File: config.mk
export PLATFORM = asap7
export DESIGN_NAME = lfsr_gen
export DESIGN_NICKNAME = d
export VERILOG_FILES = /design/src/rtl/lfsr_gen.sv
export SDC_FILE = /design/constraint.sdc
export NUM_CORES = 1
export LEC_CHECK = 0
export BUFFER_PORTS_ARGS = -buffer_cell BUFx2_ASAP7_75t_R
export CORE_UTILIZATION = 63
export CORNER = WC
export CTS_CLUSTER_SIZE = 25
export DETAILED_ROUTE_END_ITERATION = 12
export HOLD_SLACK_MARGIN = 2.0
export PLACE_DENSITY_LB_ADDON = 0.08
export SYNTH_ARGS = -nofsm -noshare
export SYNTH_HDL_FRONTEND = slang
export SYNTH_SLANG_ARGS = --single-unit
File: constraint.sdc
# times in ps, capacitances in fF
create_clock -name clk -period 1090 [get_ports clk]
set_input_delay 54.5 -clock clk [delete_from_list [all_inputs] [get_ports clk]]
set_output_delay 54.5 -clock clk [all_outputs]
set_load 10 [all_outputs]
File: src/rtl/lfsr_gen.sv
// Parametrised Fibonacci LFSR with clock-enable stepping, runtime seed load,
// lock-up detection and a measured-period readout.
module lfsr_gen #(
    parameter int              WIDTH = 20,
    parameter logic [WIDTH-1:0] TAPS  = 20'h90000,
    parameter logic [WIDTH-1:0] SEED  = 20'h34713,
    parameter bit              XNOR  = 1'b1
) (
    input  logic             clk,
    input  logic             reset,
    input  logic             en,
    input  logic             load,
    input  logic [WIDTH-1:0] load_value,
    output logic [WIDTH-1:0] state,
    output logic             lfsr_out,
    output logic             max_tick,
    output logic             lockup,
    output logic [WIDTH-1:0] period,
    output logic             period_valid
);

    localparam logic [WIDTH-1:0] ALL_ONES = {WIDTH{1'b1}};
    localparam logic [WIDTH-1:0] ONE      = {{(WIDTH-1){1'b0}}, 1'b1};
    // XNOR feedback sticks at all-ones, XOR feedback sticks at all-zeros.
    localparam logic [WIDTH-1:0] LOCK_VAL = {WIDTH{XNOR}};

    if (WIDTH < 3 || WIDTH > 32) begin : g_bad_width
        $error("lfsr_gen: WIDTH must be in 3..32");
    end
    if (TAPS[WIDTH-1] != 1'b1) begin : g_bad_taps
        $error("lfsr_gen: TAPS[WIDTH-1] must be set");
    end

    function automatic logic [WIDTH-1:0] sat_inc(input logic [WIDTH-1:0] v);
        return (v == ALL_ONES) ? v : v + ONE;
    endfunction

    function automatic logic feedback(input logic [WIDTH-1:0] s);
        return (^(s & TAPS)) ^ XNOR;
    endfunction

    logic [WIDTH-1:0] lfsr_reg;
    logic [WIDTH-1:0] start_ref;
    logic [WIDTH-1:0] step_count;
    logic [WIDTH-1:0] period_reg;
    logic             valid_reg;
    logic             tick_reg;
    logic             lock_reg;

    logic [WIDTH-1:0] next_state;
    logic             wrap_hit;

    always_comb begin
        next_state = {lfsr_reg[WIDTH-2:0], feedback(lfsr_reg)};
        wrap_hit   = (next_state == start_ref);
    end

    always_ff @(posedge clk) begin
        if (reset) begin
            lfsr_reg   <= SEED;
            start_ref  <= SEED;
            step_count <= '0;
            period_reg <= '0;
            valid_reg  <= 1'b0;
            tick_reg   <= 1'b0;
            lock_reg   <= (SEED == LOCK_VAL);
        end else if (load) begin
            // Load outranks en: no step, and the measurement restarts here.
            lfsr_reg   <= load_value;
            start_ref  <= load_value;
            step_count <= '0;
            valid_reg  <= 1'b0;
            tick_reg   <= 1'b0;
            lock_reg   <= (load_value == LOCK_VAL);
        end else if (en) begin
            lfsr_reg <= next_state;
            lock_reg <= (next_state == LOCK_VAL);
            if (wrap_hit) begin
                tick_reg   <= 1'b1;
                period_reg <= sat_inc(step_count);
                valid_reg  <= 1'b1;
                step_count <= '0;
            end else begin
                tick_reg   <= 1'b0;
                step_count <= sat_inc(step_count);
            end
        end else begin
            tick_reg <= 1'b0;
        end
    end

    assign state        = lfsr_reg;
    assign lfsr_out     = lfsr_reg[WIDTH-1];
    assign max_tick     = tick_reg;
    assign lockup       = lock_reg;
    assign period       = period_reg;
    assign period_valid = valid_reg;

endmodule

# Word level (Yosys, flattened, before mapping)
# Cells that the tools add are included.
# word_totals
ff_bits,83
wordCells,28
in_bits,24
out_inout_bits,44
# classes
n_eq_ne,4
n_bitwise,3
muxes,7
n_addsub,1
n_reduce_logical,6
# ops
operator,count
$mux 20,4
$eq 20x20->1 const B,3
$add 20x1->20 const B,1
$eq 20x20->1,1
$reduce_xor 20->1,1
$mux 1,3
$not 1->1,3
$reduce_and 3->1,1
$reduce_or 3->1,1
$reduce_and 2->1,1
$reduce_bool 2->1,1
$reduce_or 2->1,1

# Longest topological paths before layout
# Gate-level depths: netlist of the first run.
# logic_depth
depth_word,5
mapped_depth,10
ltp_nobuf,6

# Worst setup path after synthesis of the first run
# Ideal clock, no wire load.
# synth_path
path_type,flip-flop to flip-flop
startpoint,reg lfsr_reg[1] (netlist: state[1])
endpoint,reg period_reg[13] (netlist: period[13])
stages_incl_launch_ff,9
path_buffers,2
setup_time_ps,27.6
path_slack_ps,561.0
t_required_ps,1062.4
arrival_ps,501.4
period_less_slack_ps,529.0
cell_sequence,DFFHQNx1 -> INVx1 -> OA22x2 -> AND4x1 -> AND3x1 -> BUFx2 -> OA211x2 -> AO32x1 -> BUFx2
# synth_via
elab_chain_cells,2
# synth_lines
item,line,source
start: declaration,42,logic [WIDTH-1:0] lfsr_reg;
start signal: assignment,69,lfsr_reg <= load_value;
start signal: assignment,76,lfsr_reg <= next_state;
$eq 20x20->1,55,wrap_hit = (next_state == start_ref);
$reduce_and 3->1 (no source line),--,
end signal: assignment,80,period_reg <= sat_inc(step_count);
end: declaration,45,logic [WIDTH-1:0] period_reg;
# Every way passes these cells.
# A chain may end at the register's enable or synchronous reset.

# Final worst setup path of the first run
# layout_path
startpoint,reg lfsr_reg[15] (netlist: state[15])
endpoint,reg period_reg[0] (netlist: period[0])
# The elaborated chain is that of the path after synthesis.

==> results of run 1 <==
metal layers:
layer,share of wire,track usage
M2,0.35,0.2074
M7,0,0
M5,0.032,0.03691
M6,0,0
M3,0.52,0.2277
M4,0.10,0.03385
worst max path at each step:
stage                          from  depth (start not counted)         end  slack (ps)
final                     state[15]                          7   period[0]         454
after global routing      state[12]                          7   period[0]         437
after CTS                 state[12]                          7   period[0]         458
after detailed placement       load                          6   period[0]         418
after global placement         load                          6   period[0]         430
after floorplan            state[1]                          8  period[13]         561
kinds of logic (layout without fill, tap and decap cells):
| logic type | after synthesis | count (layout) | synth area share |
|---|---|---|---|
| flip-flops | 83 | 83 | 0.3602 |
| XOR/XNOR | 24 | 24 | 0.05729 |
| AO/OA/AOI/OAI | 144 | 144 | 0.2355 |
| AND/OR/NAND/NOR | 170 | 170 | 0.2398 |
| buffers and inverters | 122 | 170 | 0.1072 |
worst max-delay path, stage by stage, from the launching register on:
cell,delay [ps]
DFFHQNx1,113
XNOR2x2,54
AND4x1,44
AND5x1,54
AND5x1,61
BUFx2,91
NAND2x1,117
OA211x2,90
power breakdown:
group / internal [uW] / leakage (uW) / total [uW] / switching, uW
sequential: 72.8 / 0.229 / 75.5 / 2.53
clock: 26.9 / 0.0374 / 51.0 / 24.0
combinational: 11.0 / 0.629 / 25.8 / 14.2
total: 111 / 0.895 / 152 / 40.8
per-stage QoR:
stage,hold WS (ps),util
global placement,85.71,0.6855
floorplan,82.62,-
global route,3.527,0.7171
finish,13.06,0.7171
CTS,2.369,0.7071
detailed placement,84.97,0.6855
cells in the final DEF, fill, tap and decap left out, drive strengths merged:
cell type / synthesis / routed
AND3: 10 / 10
OR3: 13 / 13
BUF: 55 / 102
AOI211: 13 / 13
NOR3: 3 / 3
OA21: 28 / 28
NAND3: 1 / 1
NAND2: 36 / 36
AOI21: 3 / 3
AND4: 6 / 6
AND2: 22 / 22
OA22: 2 / 2
OAI21: 6 / 6
AO32: 12 / 12
NOR2: 38 / 38
OR5: 8 / 8
OR2: 17 / 17
AO22: 4 / 4
AO31: 1 / 1
OR4: 9 / 9
INV: 67 / 68
AO221: 3 / 3
DFFHQN: 83 / 83
OA211: 13 / 13
AO21: 58 / 58
XNOR2: 21 / 21
XOR2: 3 / 3
AND5: 7 / 7
AOI22: 1 / 1
cell type report:
class                      count  share of cell area
timing repair buffer          87             0.08629
tap                           74             0.02936
multi-input combinational    338              0.4868
clock inverter                 1           0.0009919
clock buffer                  15             0.02718
sequential                    83              0.3293
inverter                      67             0.04007
==> results.md, run 1 <==
* CORE AREA at 102.5 sq um
* Fin area at 73.50 sq um
* Synth top area share at 0.3602
* Filler Cell Count at 544
* Placed instance count at between 600 and 700
* Netlist cell types at 35
* Clock-pin slew on the worst setup and hold paths at slightly above 60 ps
* Global-route usage over all layers at 0.1040
* WL M4 at 131 um
* Crit share post-route at 0.5836
* Drt first pass iters at 4
* Worst Hold Depth at 3
* Setup Skew at 9.981 ps
* Mean Syn Cell Area at 0.1237 sq um
* Row cnt at 37
* Final WL at 1.290 mm
* DR DRC count at 0
* Final worst slack at roughly 450 ps
* M3 wire len at about 670 um
* M2 Wirelength at 451 um
* Synth Instances at 543
* Unrepaired setup endpoints after global routing: false
* Synth top area cells: DFFHQNx1, AO21x1, BUFx2, XNOR2x2, NOR2x1
* Top Ports at 68
* Worst Hold Path EP: start_ref[17]
* Max_cap viols at 0
* Number of vias per cell at slightly above 7
* Fmax at about 1600 MHz
* Slew margin rel. at 0.2268
* Postcts setup bufs at 0
* TNS Setup at 0 ps
* Tightest Pin Transition at 247.4 ps
* DP HPWL at 929.9 um
* Pwr Density at roughly 2100 nW/um^2
* Status: finished clean
* Clock root buffer: BUFx2
* Post-synthesis sequential element count at just over 80
* CP Capture Type: flip-flop
* WL/cell at between 1.5 and 2 um
* Min Tclk post-route at roughly 640 ps
* Reg2Reg Capture Point: period[0]
* PnR Total Power at 152.3 uW
* Async set-reset flop share out of synthesis at 0
* GPL Wtd Cong at 0.5236
* Post-CTS Hold Fix Bufs at 2
* Worst hold path type: in2reg
* CP Data Required Time at 1190 ps
* Share of cells above drive strength 1 at 0.3689
* Final Net Count at 610
* Area Overhead vs Synth at 9.396%
* Vias in the first global route at 4498
* CP max FO at 29
* Storage element area at 24.20 sq um
* First-pass GRT wire length at a little over 2 mm
* Die height at 12.33 um
* Slew Limit Fails at 0
* CP startpoint kind: flip-flop
* Area of the multi-input gates at 35.78 sq um
* GRT overflow at 0
* Count leader, synth: DFFHQNx1
* Critical R2R Launch: state[15]
* Worst skew pair latency at 101 ps
* CTS resizes at 0
* Netlist Area Pre-Place at between 60 and 70 sq um
* Largest net degree at the start of global routing at 38
* Maximum vdd drop at 0.9479 mV
* H-tree depth at 3
* CTS Buf Count at 9
* Clock sink total at 83
* Routed via count at 4803
* ANT cells at 0
* Dpl ws at between 400 and 500 ps
* Clock Path Buffers at 2
* ANT nets after route at 0
* Iteration-0 DRC Markers at 62
* TritonCTS clock tree: built
* Part of the Yosys area used for sequential elements at 0.3602
* Hold path start: load_value[17]
* Register-to-Register Path Depth at 7
* Synth Flop Type: DFFHQNx1
* Die area at approximately 150 sq um
* Port Buf Inserts at 67
* Syn. warnings at 1
* Syn Nets at 567
* Chip Width at 12.33 um
* Final Hold Fails at 0
* # setup viols final at 0
* Largest area contributor in the netlist: DFFHQNx1
* Crit path kind: reg2reg
* Post-synth top cells: DFFHQNx1, INVx1, AO21x1, BUFx2, NOR2x1
* Layout Cells excl Fill at between 600 and 700
* Setup slack, reg-to-reg at 454 ps
* Worst EP arrival at ~740 ps
* Initial Util at 0.6555
* Post-DP Area at 70.26 sq um
* Leakage at 0.8951 uW
Note: power is estimated with default switching activity, not from simulation.
==> inputs of run 2 (changes only) <==
--- a/config.mk
+++ b/config.mk
@@ -6,7 +6,7 @@
 export NUM_CORES = 1
 export LEC_CHECK = 0
 export BUFFER_PORTS_ARGS = -buffer_cell BUFx2_ASAP7_75t_R
-export CORE_UTILIZATION = 63
+export CORE_UTILIZATION = 59
 export CORNER = WC
 export CTS_CLUSTER_SIZE = 25
 export DETAILED_ROUTE_END_ITERATION = 12
==> constraint.sdc (replaced) <==
# times in ps, capacitances in fF
create_clock -name clk -period 670 [get_ports clk]
set_input_delay 33.5 -clock clk [delete_from_list [all_inputs] [get_ports clk]]
set_output_delay 33.5 -clock clk [all_outputs]
set_load 10 [all_outputs]
==> run 2 against run 1 <==
Cell count up 1.7%. Clock power rose by 32%. Design area is 0.28% higher. Critical endpoint is now step_count[15]. Largest power group unchanged.
==> results.md, run 2 (synthesis gave the netlist of run 1 again) <==
* Status: finished clean
* # setup viols final at 0 (unchanged)
* Tightest Pin Transition at 255.1 ps (+7.696 ps)
* Buf/Inv on CP at 0 (-1)
* Die height at 12.67 um (+2.8%)
* Port Buf Inserts at 67 (unchanged)
* CP Data Required Time at 743 ps (-447 ps)
* Iteration-0 DRC Markers at 84 (+35%)
* Top Ports at 68 (unchanged)
* Crit share post-route at 0.8438 (+0.2603)
* Slew Limit Fails at 0 (unchanged)
* Global-route usage over all layers at 0.1020 (-0.002027)
* First-pass GRT wire length at 2.143 mm (+4.8%)
* TritonCTS clock tree: built
* Post-DP Area at 70.64 sq um (+0.54%)
* Final hold slack at 9.321 ps (-3.734 ps)
* Clock Path Buffers at 2 (unchanged)
* Pwr Density at 3154 nW/um^2 (+52%)
* CP max FO at 10 (-66%)
* Fmax at 1769 MHz (+13%)
* Crit path top cell by count: OR3x1
* Layout Cells excl Fill at 676 (+1.7%)
* WL/cell at 1.957 um (+0.89%)
* Crit path kind: reg2reg
* Dpl ws at 111.5 ps (-306.9 ps)
* Chip Width at 12.67 um (+2.8%)
* Drt first pass iters at 4 (unchanged)
* Row cnt at 39 (+5.4%)
* Placed instance count at 640 (+1.1%)
* Most common cell after layout, fill and taps aside: BUFx2
* GPL Wtd Cong at 0.5411 (+3.3%)
* Setup Skew at 5.946 ps (-4.035 ps)
* CORE AREA at 112.0 sq um (+9.3%)
* Worst EP arrival at 638 ps (-98 ps)
* Clock root buffer: BUFx4
* Vias in the first global route at 4499 (+0.022%)
* TNS Setup at 0 ps (unchanged)
* Final worst slack at 104.6 ps (-349.3 ps)
* Routed via count at 4717 (-1.8%)
* Clock sink total at 83 (unchanged)
* CP Capture Type: flip-flop
* Most frequent cells in the layout: BUFx2, DFFHQNx1, INVx1
* Initial Util at 0.5998 (-0.05571)
* Maximum vdd drop at 1.669 mV (+76%)
* Final Net Count at 618 (+1.3%)
* Largest stage delay, worst path at 119 ps (+2 ps)
* CTS resizes at 0 (unchanged)
* ANT cells at 0 (unchanged)
* ANT nets after route at 0 (unchanged)
* Die area at 160.6 sq um (+5.7%)
* Final Hold Fails at 0 (unchanged)
* Final WL at 1.323 mm (+2.6%)
* Number of vias per cell at 6.978 (-3.4%)
* CP cell instances: OR3x1 -> OR3x1 -> OR4x1 -> OR5x1 -> AO22x2 -> NAND2x2
* GRT overflow at 0 (unchanged)
* CTS Buf Count at 9 (unchanged)
* Crit path max-delay family: simple AND/OR/NAND/NOR gates
* Worst hold path type: in2reg
* CP startpoint kind: flip-flop
* Fin area at 73.70 sq um (+0.28%)
* Unrepaired setup endpoints after global routing: false
* Area Overhead vs Synth at 9.700%
* Largest net degree at the start of global routing at 50 (+32%)
* DP HPWL at 955.7 um (+2.8%)
* Leakage at 0.8939 uW (-0.14%)
* Clock-pin slew on the worst setup and hold paths at 39 ps (-22 ps)
* Setup slack, reg-to-reg at 105 ps (-349 ps)
* H-tree depth at 3 (unchanged)
* CP max stage cell: DFFHQNx1
* Min Tclk post-route at 565.4 ps (-70.72 ps)
* Slew margin rel. at 0.2027 (-0.02405)
* Worst skew pair latency at 94 ps (-7 ps)
* Share of cells above drive strength 1 at 0.3763 (+0.007388)
* Max_cap viols at 0 (unchanged)
* DR DRC count at 0 (unchanged)
==> run 2: repair_timing <==
action | CTS | global route
endpoints found under the hold margin | 34 | 9
hold buffers | 16 | 5
setup buffers | 0 | 0
==> run 2: metal layers <==
layer | global-route usage | vias up | wire, um
M1 | - | 1921 | -
M2 | 0.2143 | 2493 | 481
M3 | 0.2206 | 258 | 689
M4 | 0.02724 | 45 | 114
M5 | 0.03270 | 0 | 38
M6 | 0 | 0 | 0
M7 | 0 | - | 0
==> run 2: area by class of cell <==
cell class | count | area (sq um)
fill | 613 | 38.32
multi-input combinational | 338 | 35.78
sequential | 83 | 24.20
timing repair buffer | 95 | 6.969
inverter | 67 | 2.945
tap | 78 | 2.274
clock buffer | 11 | 1.239
clock inverter | 4 | 0.2916
==> run 2: where the power goes <==
group	internal (uW)	leakage, uW	total [uW]	switching, uW
Combinational	18.3	0.640	42.3	23.4
Clock	27.9	0.0252	67.3	39.3
Sequential	119	0.229	123	4.12
==> run 2: final timing paths <==
kind,cells after the start,start,to
max,6,step_count[0],step_count[15]
min reg2reg,1,period[17],period[17]
min,3,load_value[4],state[4]
max reg2reg,6,step_count[0],step_count[15]
==> run 2: stage by stage <==
stage / total power [uW] / utilization
6_report: 232.4 / 0.6579
5_1_grt: 238.4 / 0.6579
4_1_cts: 232.8 / 0.6547
3_5_place_dp: 168.1 / 0.6306
3_3_place_gp: 167.9 / 0.6306
2_1_floorplan: 160.8 / -
==> run 2: worst register-to-register path, stage by stage, from the launching register on <==
cell and delay (ps):
DFFHQNx1 119, OR3x1 95, OR3x1 90, OR4x1 97
OR5x1 80, AO22x2 46, NAND2x2 18
==> inputs of run 3 (changes only) <==
--- a/config.mk
+++ b/config.mk
@@ -5,6 +5,7 @@
 export SDC_FILE = /design/constraint.sdc
 export NUM_CORES = 1
 export LEC_CHECK = 0
+export ABC_AREA = 1
 export BUFFER_PORTS_ARGS = -buffer_cell BUFx2_ASAP7_75t_R
 export CORE_UTILIZATION = 59
 export CORNER = WC
==> constraint.sdc (replaced) <==
# times in ps, capacitances in fF
create_clock -name clk -period 560 [get_ports clk]
set_input_delay 28 -clock clk [delete_from_list [all_inputs] [get_ports clk]]
set_output_delay 28 -clock clk [all_outputs]
set_load 10 [all_outputs]
==> run 3 against run 2 <==
Wire length up 3.3%. Core utilization up 3.1 points. Synthesized cell count up 9.2%. Clock power up 33%. Design area up 12%. Worst hold slack better by 2.4 ps. Critical path type unchanged.
==> results.md, run 3 <==
* Min Tclk post-route at 451.7 ps (-113.7 ps)
* WP depth at 9 (+3)
* CP cell instances: XNOR2x2 -> NAND2x1 -> NOR2x1 -> NAND2x1 -> NOR2x1 -> AOI21x1 -> BUFx3 -> NAND2x1 -> AOI21x1
* H-tree depth at 3 (unchanged)
* Iteration-0 DRC Markers at 69 (-18%)
* CP Data Required Time at 629 ps (-114 ps)
* Top Ports at 68 (unchanged)
* Status: finished clean
* CP Capture Type: flip-flop
* TNS Setup at 0 ps (unchanged)
* Unrepaired setup endpoints after global routing: false
* # setup viols final at 0 (unchanged)
* Syn. warnings at 1 (unchanged)
* Vias in the first global route at 4963 (+10%)
* Part of the Yosys area used for sequential elements at 0.3318 (-0.02844)
* Async set-reset flop share out of synthesis at 0 (unchanged)
* GRT overflow at 0 (unchanged)
* Setup slack, reg-to-reg at 108 ps (+4 ps)
* CP startpoint kind: flip-flop
* Critical R2R Launch: state[13]
* Netlist Area Pre-Place at 72.94 sq um (+8.6%)
* Crit path max-delay family: simple AND/OR/NAND/NOR gates
* CP max stage cell: DFFHQNx1
* WL/cell at 1.776 um (-9.2%)
* Filler Cell Count at 695 (+13%)
* Clock Path Buffers at 2 (unchanged)
* Routed via count at 5136 (+8.9%)
* Count leader, synth: NAND2x1
* Layout Cells excl Fill at 769 (+14%)
* Fmax at 2214 MHz (+25%)
* Crit path kind: reg2reg
* Drt first pass iters at 3 (-1)
* Clock-pin slew on the worst setup and hold paths at 39 ps (about the same)
* Chip Width at 13.12 um (+3.5%)
* Clock root buffer: BUFx4
* Post-synthesis sequential element count at 83 (unchanged)
* Syn Nets at 617 (+8.8%)
* TritonCTS clock tree: built
* Maximum vdd drop at 2.769 mV (+66%)
* Global-route usage over all layers at 0.09911 (-0.002900)
* Slew margin rel. at 0.1756 (-0.02715)
* Slew Limit Fails at 0 (unchanged)
* First-pass GRT wire length at 2.256 mm (+5.3%)
* Clock sink total at 83 (unchanged)
* Crit path top cell by count: NAND2x1
* Post-CTS Hold Fix Bufs at 33 (+17)
* Synth Instances at 593 (+9.2%)
* Final Net Count at 708 (+15%)
* Most common cell after layout, fill and taps aside: NAND2x1
* Largest area contributor in the netlist: DFFHQNx1
* Worst skew pair latency at 95 ps (+2 ps)
* Row cnt at 40 (+2.6%)
* Die height at 13.12 um (+3.5%)
* Tightest Pin Transition at 263.8 ps (+8.689 ps)
* Placed instance count at 720 (+13%)
* CTS resizes at 0 (unchanged)
* Worst hold path type: in2reg
* GPL Wtd Cong at 0.5132 (-5.2%)
* CTS Buf Count at 9 (unchanged)
* Port Buf Inserts at 67 (unchanged)
* Buf/Inv on CP at 1 (+1)
* Hold path start: en
* Mean Syn Cell Area at 0.1230 sq um (-0.58%)
* Worst Hold Depth at 4 (+1)
* ANT nets after route at 0 (unchanged)
* Setup Skew at 6.752 ps (+0.8061 ps)
* Synth Flop Type: DFFHQNx1
* CP max FO at 20 (+10)
* CORE AREA at 119.6 sq um (+6.7%)
* Register-to-Register Path Depth at 9 (+3)
* Final WL at 1.366 mm (+3.3%)
* Share of cells above drive strength 1 at 0.3237 (-0.05260)
* Leakage at 0.9521 uW (+6.5%)
* Worst EP arrival at 520 ps (-118 ps)
* Post-synth top cells: NAND2x1, DFFHQNx1, INVx1, AOI21x1, NOR2x1
* Max_cap viols at 0 (unchanged)
* Largest net degree at the start of global routing at 30 (-40%)
* DP HPWL at 1.007 mm (+5.3%)
* Pwr Density at 3706 nW/um^2 (+18%)
* Die area at 172.1 sq um (+7.2%)
* Area Overhead vs Synth at 12.97%
* Initial Util at 0.6101 (+0.01035)
* Final Hold Fails at 0 (unchanged)
* Largest stage delay, worst path at 102 ps (-18 ps)
* Worst Setup SP: state[13]
* ANT cells at 0 (unchanged)
* Most frequent cells in the layout: NAND2x1, BUFx2, DFFHQNx1
* Synth top area share at 0.3318 (-0.02844)
* Netlist cell types at 36 (+2.9%)
* Postcts setup bufs at 0 (unchanged)
* DR DRC count at 0 (unchanged)
* Synth top area cells: DFFHQNx1, NAND2x1, AOI21x1, NOR2x1, OAI21x1
* Crit share post-route at 0.8066 (-0.03724)
* Number of vias per cell at 6.679 (-4.3%)
-- run 3: cell count changes after synthesis, sizes merged, moves of 22 or more --
cell   before  now
AOI21       3   55
NAND2      36  109
OAI21       6   28
AO21       58   36
BUF        55   27
-- run 3: path summary, 6_finish.rpt --
check                                endpoint
worst max-delay path            step_count[1]
worst min-delay path            step_count[4]
worst max register to register  step_count[1]
worst min register to register  start_ref[12]
-- run 3: area by class of cell --
type / count / area (sq um) / share of cell area
Multi-Input combinational cell: 401 / 42.37 / 0.5142
Sequential cell: 83 / 24.20 / 0.2937
Timing Repair Buffer: 107 / 7.917 / 0.09607
Inverter: 82 / 3.776 / 0.04582
Tap cell: 80 / 2.333 / 0.02831
Clock buffer: 14 / 1.633 / 0.01982
Clock inverter: 2 / 0.1750 / 0.002123
-- run 3: power by group --
part           internal, uW  switching [uW]
combinational          26.9            39.1
clock                  42.2            47.4
sequential              143            6.02
-- run 3: tightest hold or removal path: stages --
cell and delay (ps):
BUFx2 19, BUFx2 36, OR2x2 36, AOI21x1 13
-- run 3: stage by stage --
step                      hold WS, ps  setup slack (ps)  area [sq um]  total power [uW]  utilization
after floorplan                 40.00             140.0         72.94             207.9            -
after global placement          68.16             119.6         78.19             217.9       0.6540
after detailed placement        68.28             117.3         78.19             218.1       0.6540
after CTS                       4.890             110.1         82.41             306.4       0.6893
after global routing            6.231             92.03         82.41             313.3       0.6893
final                           11.68             108.3         82.41             305.4       0.6893
-- run 3: logic make-up after synthesis --
group / count (synthesis) / share of synthesized area
compound gates: 168 / 0.2570
xor+xnor: 22 / 0.04857
buf+inv: 109 / 0.08735
flops: 83 / 0.3318
simple gates: 211 / 0.2752
-- run 3: per-layer routing --
layer  vias to the layer above  routed length, um  GRT usage
M1                        2077                  -          -
M2                        2800                496     0.1926
M3                         209                742     0.2241
M4                          50                 77    0.02554
M5                           0                 49    0.03565
M6                           0                  0          0
M7                           -                  0          0
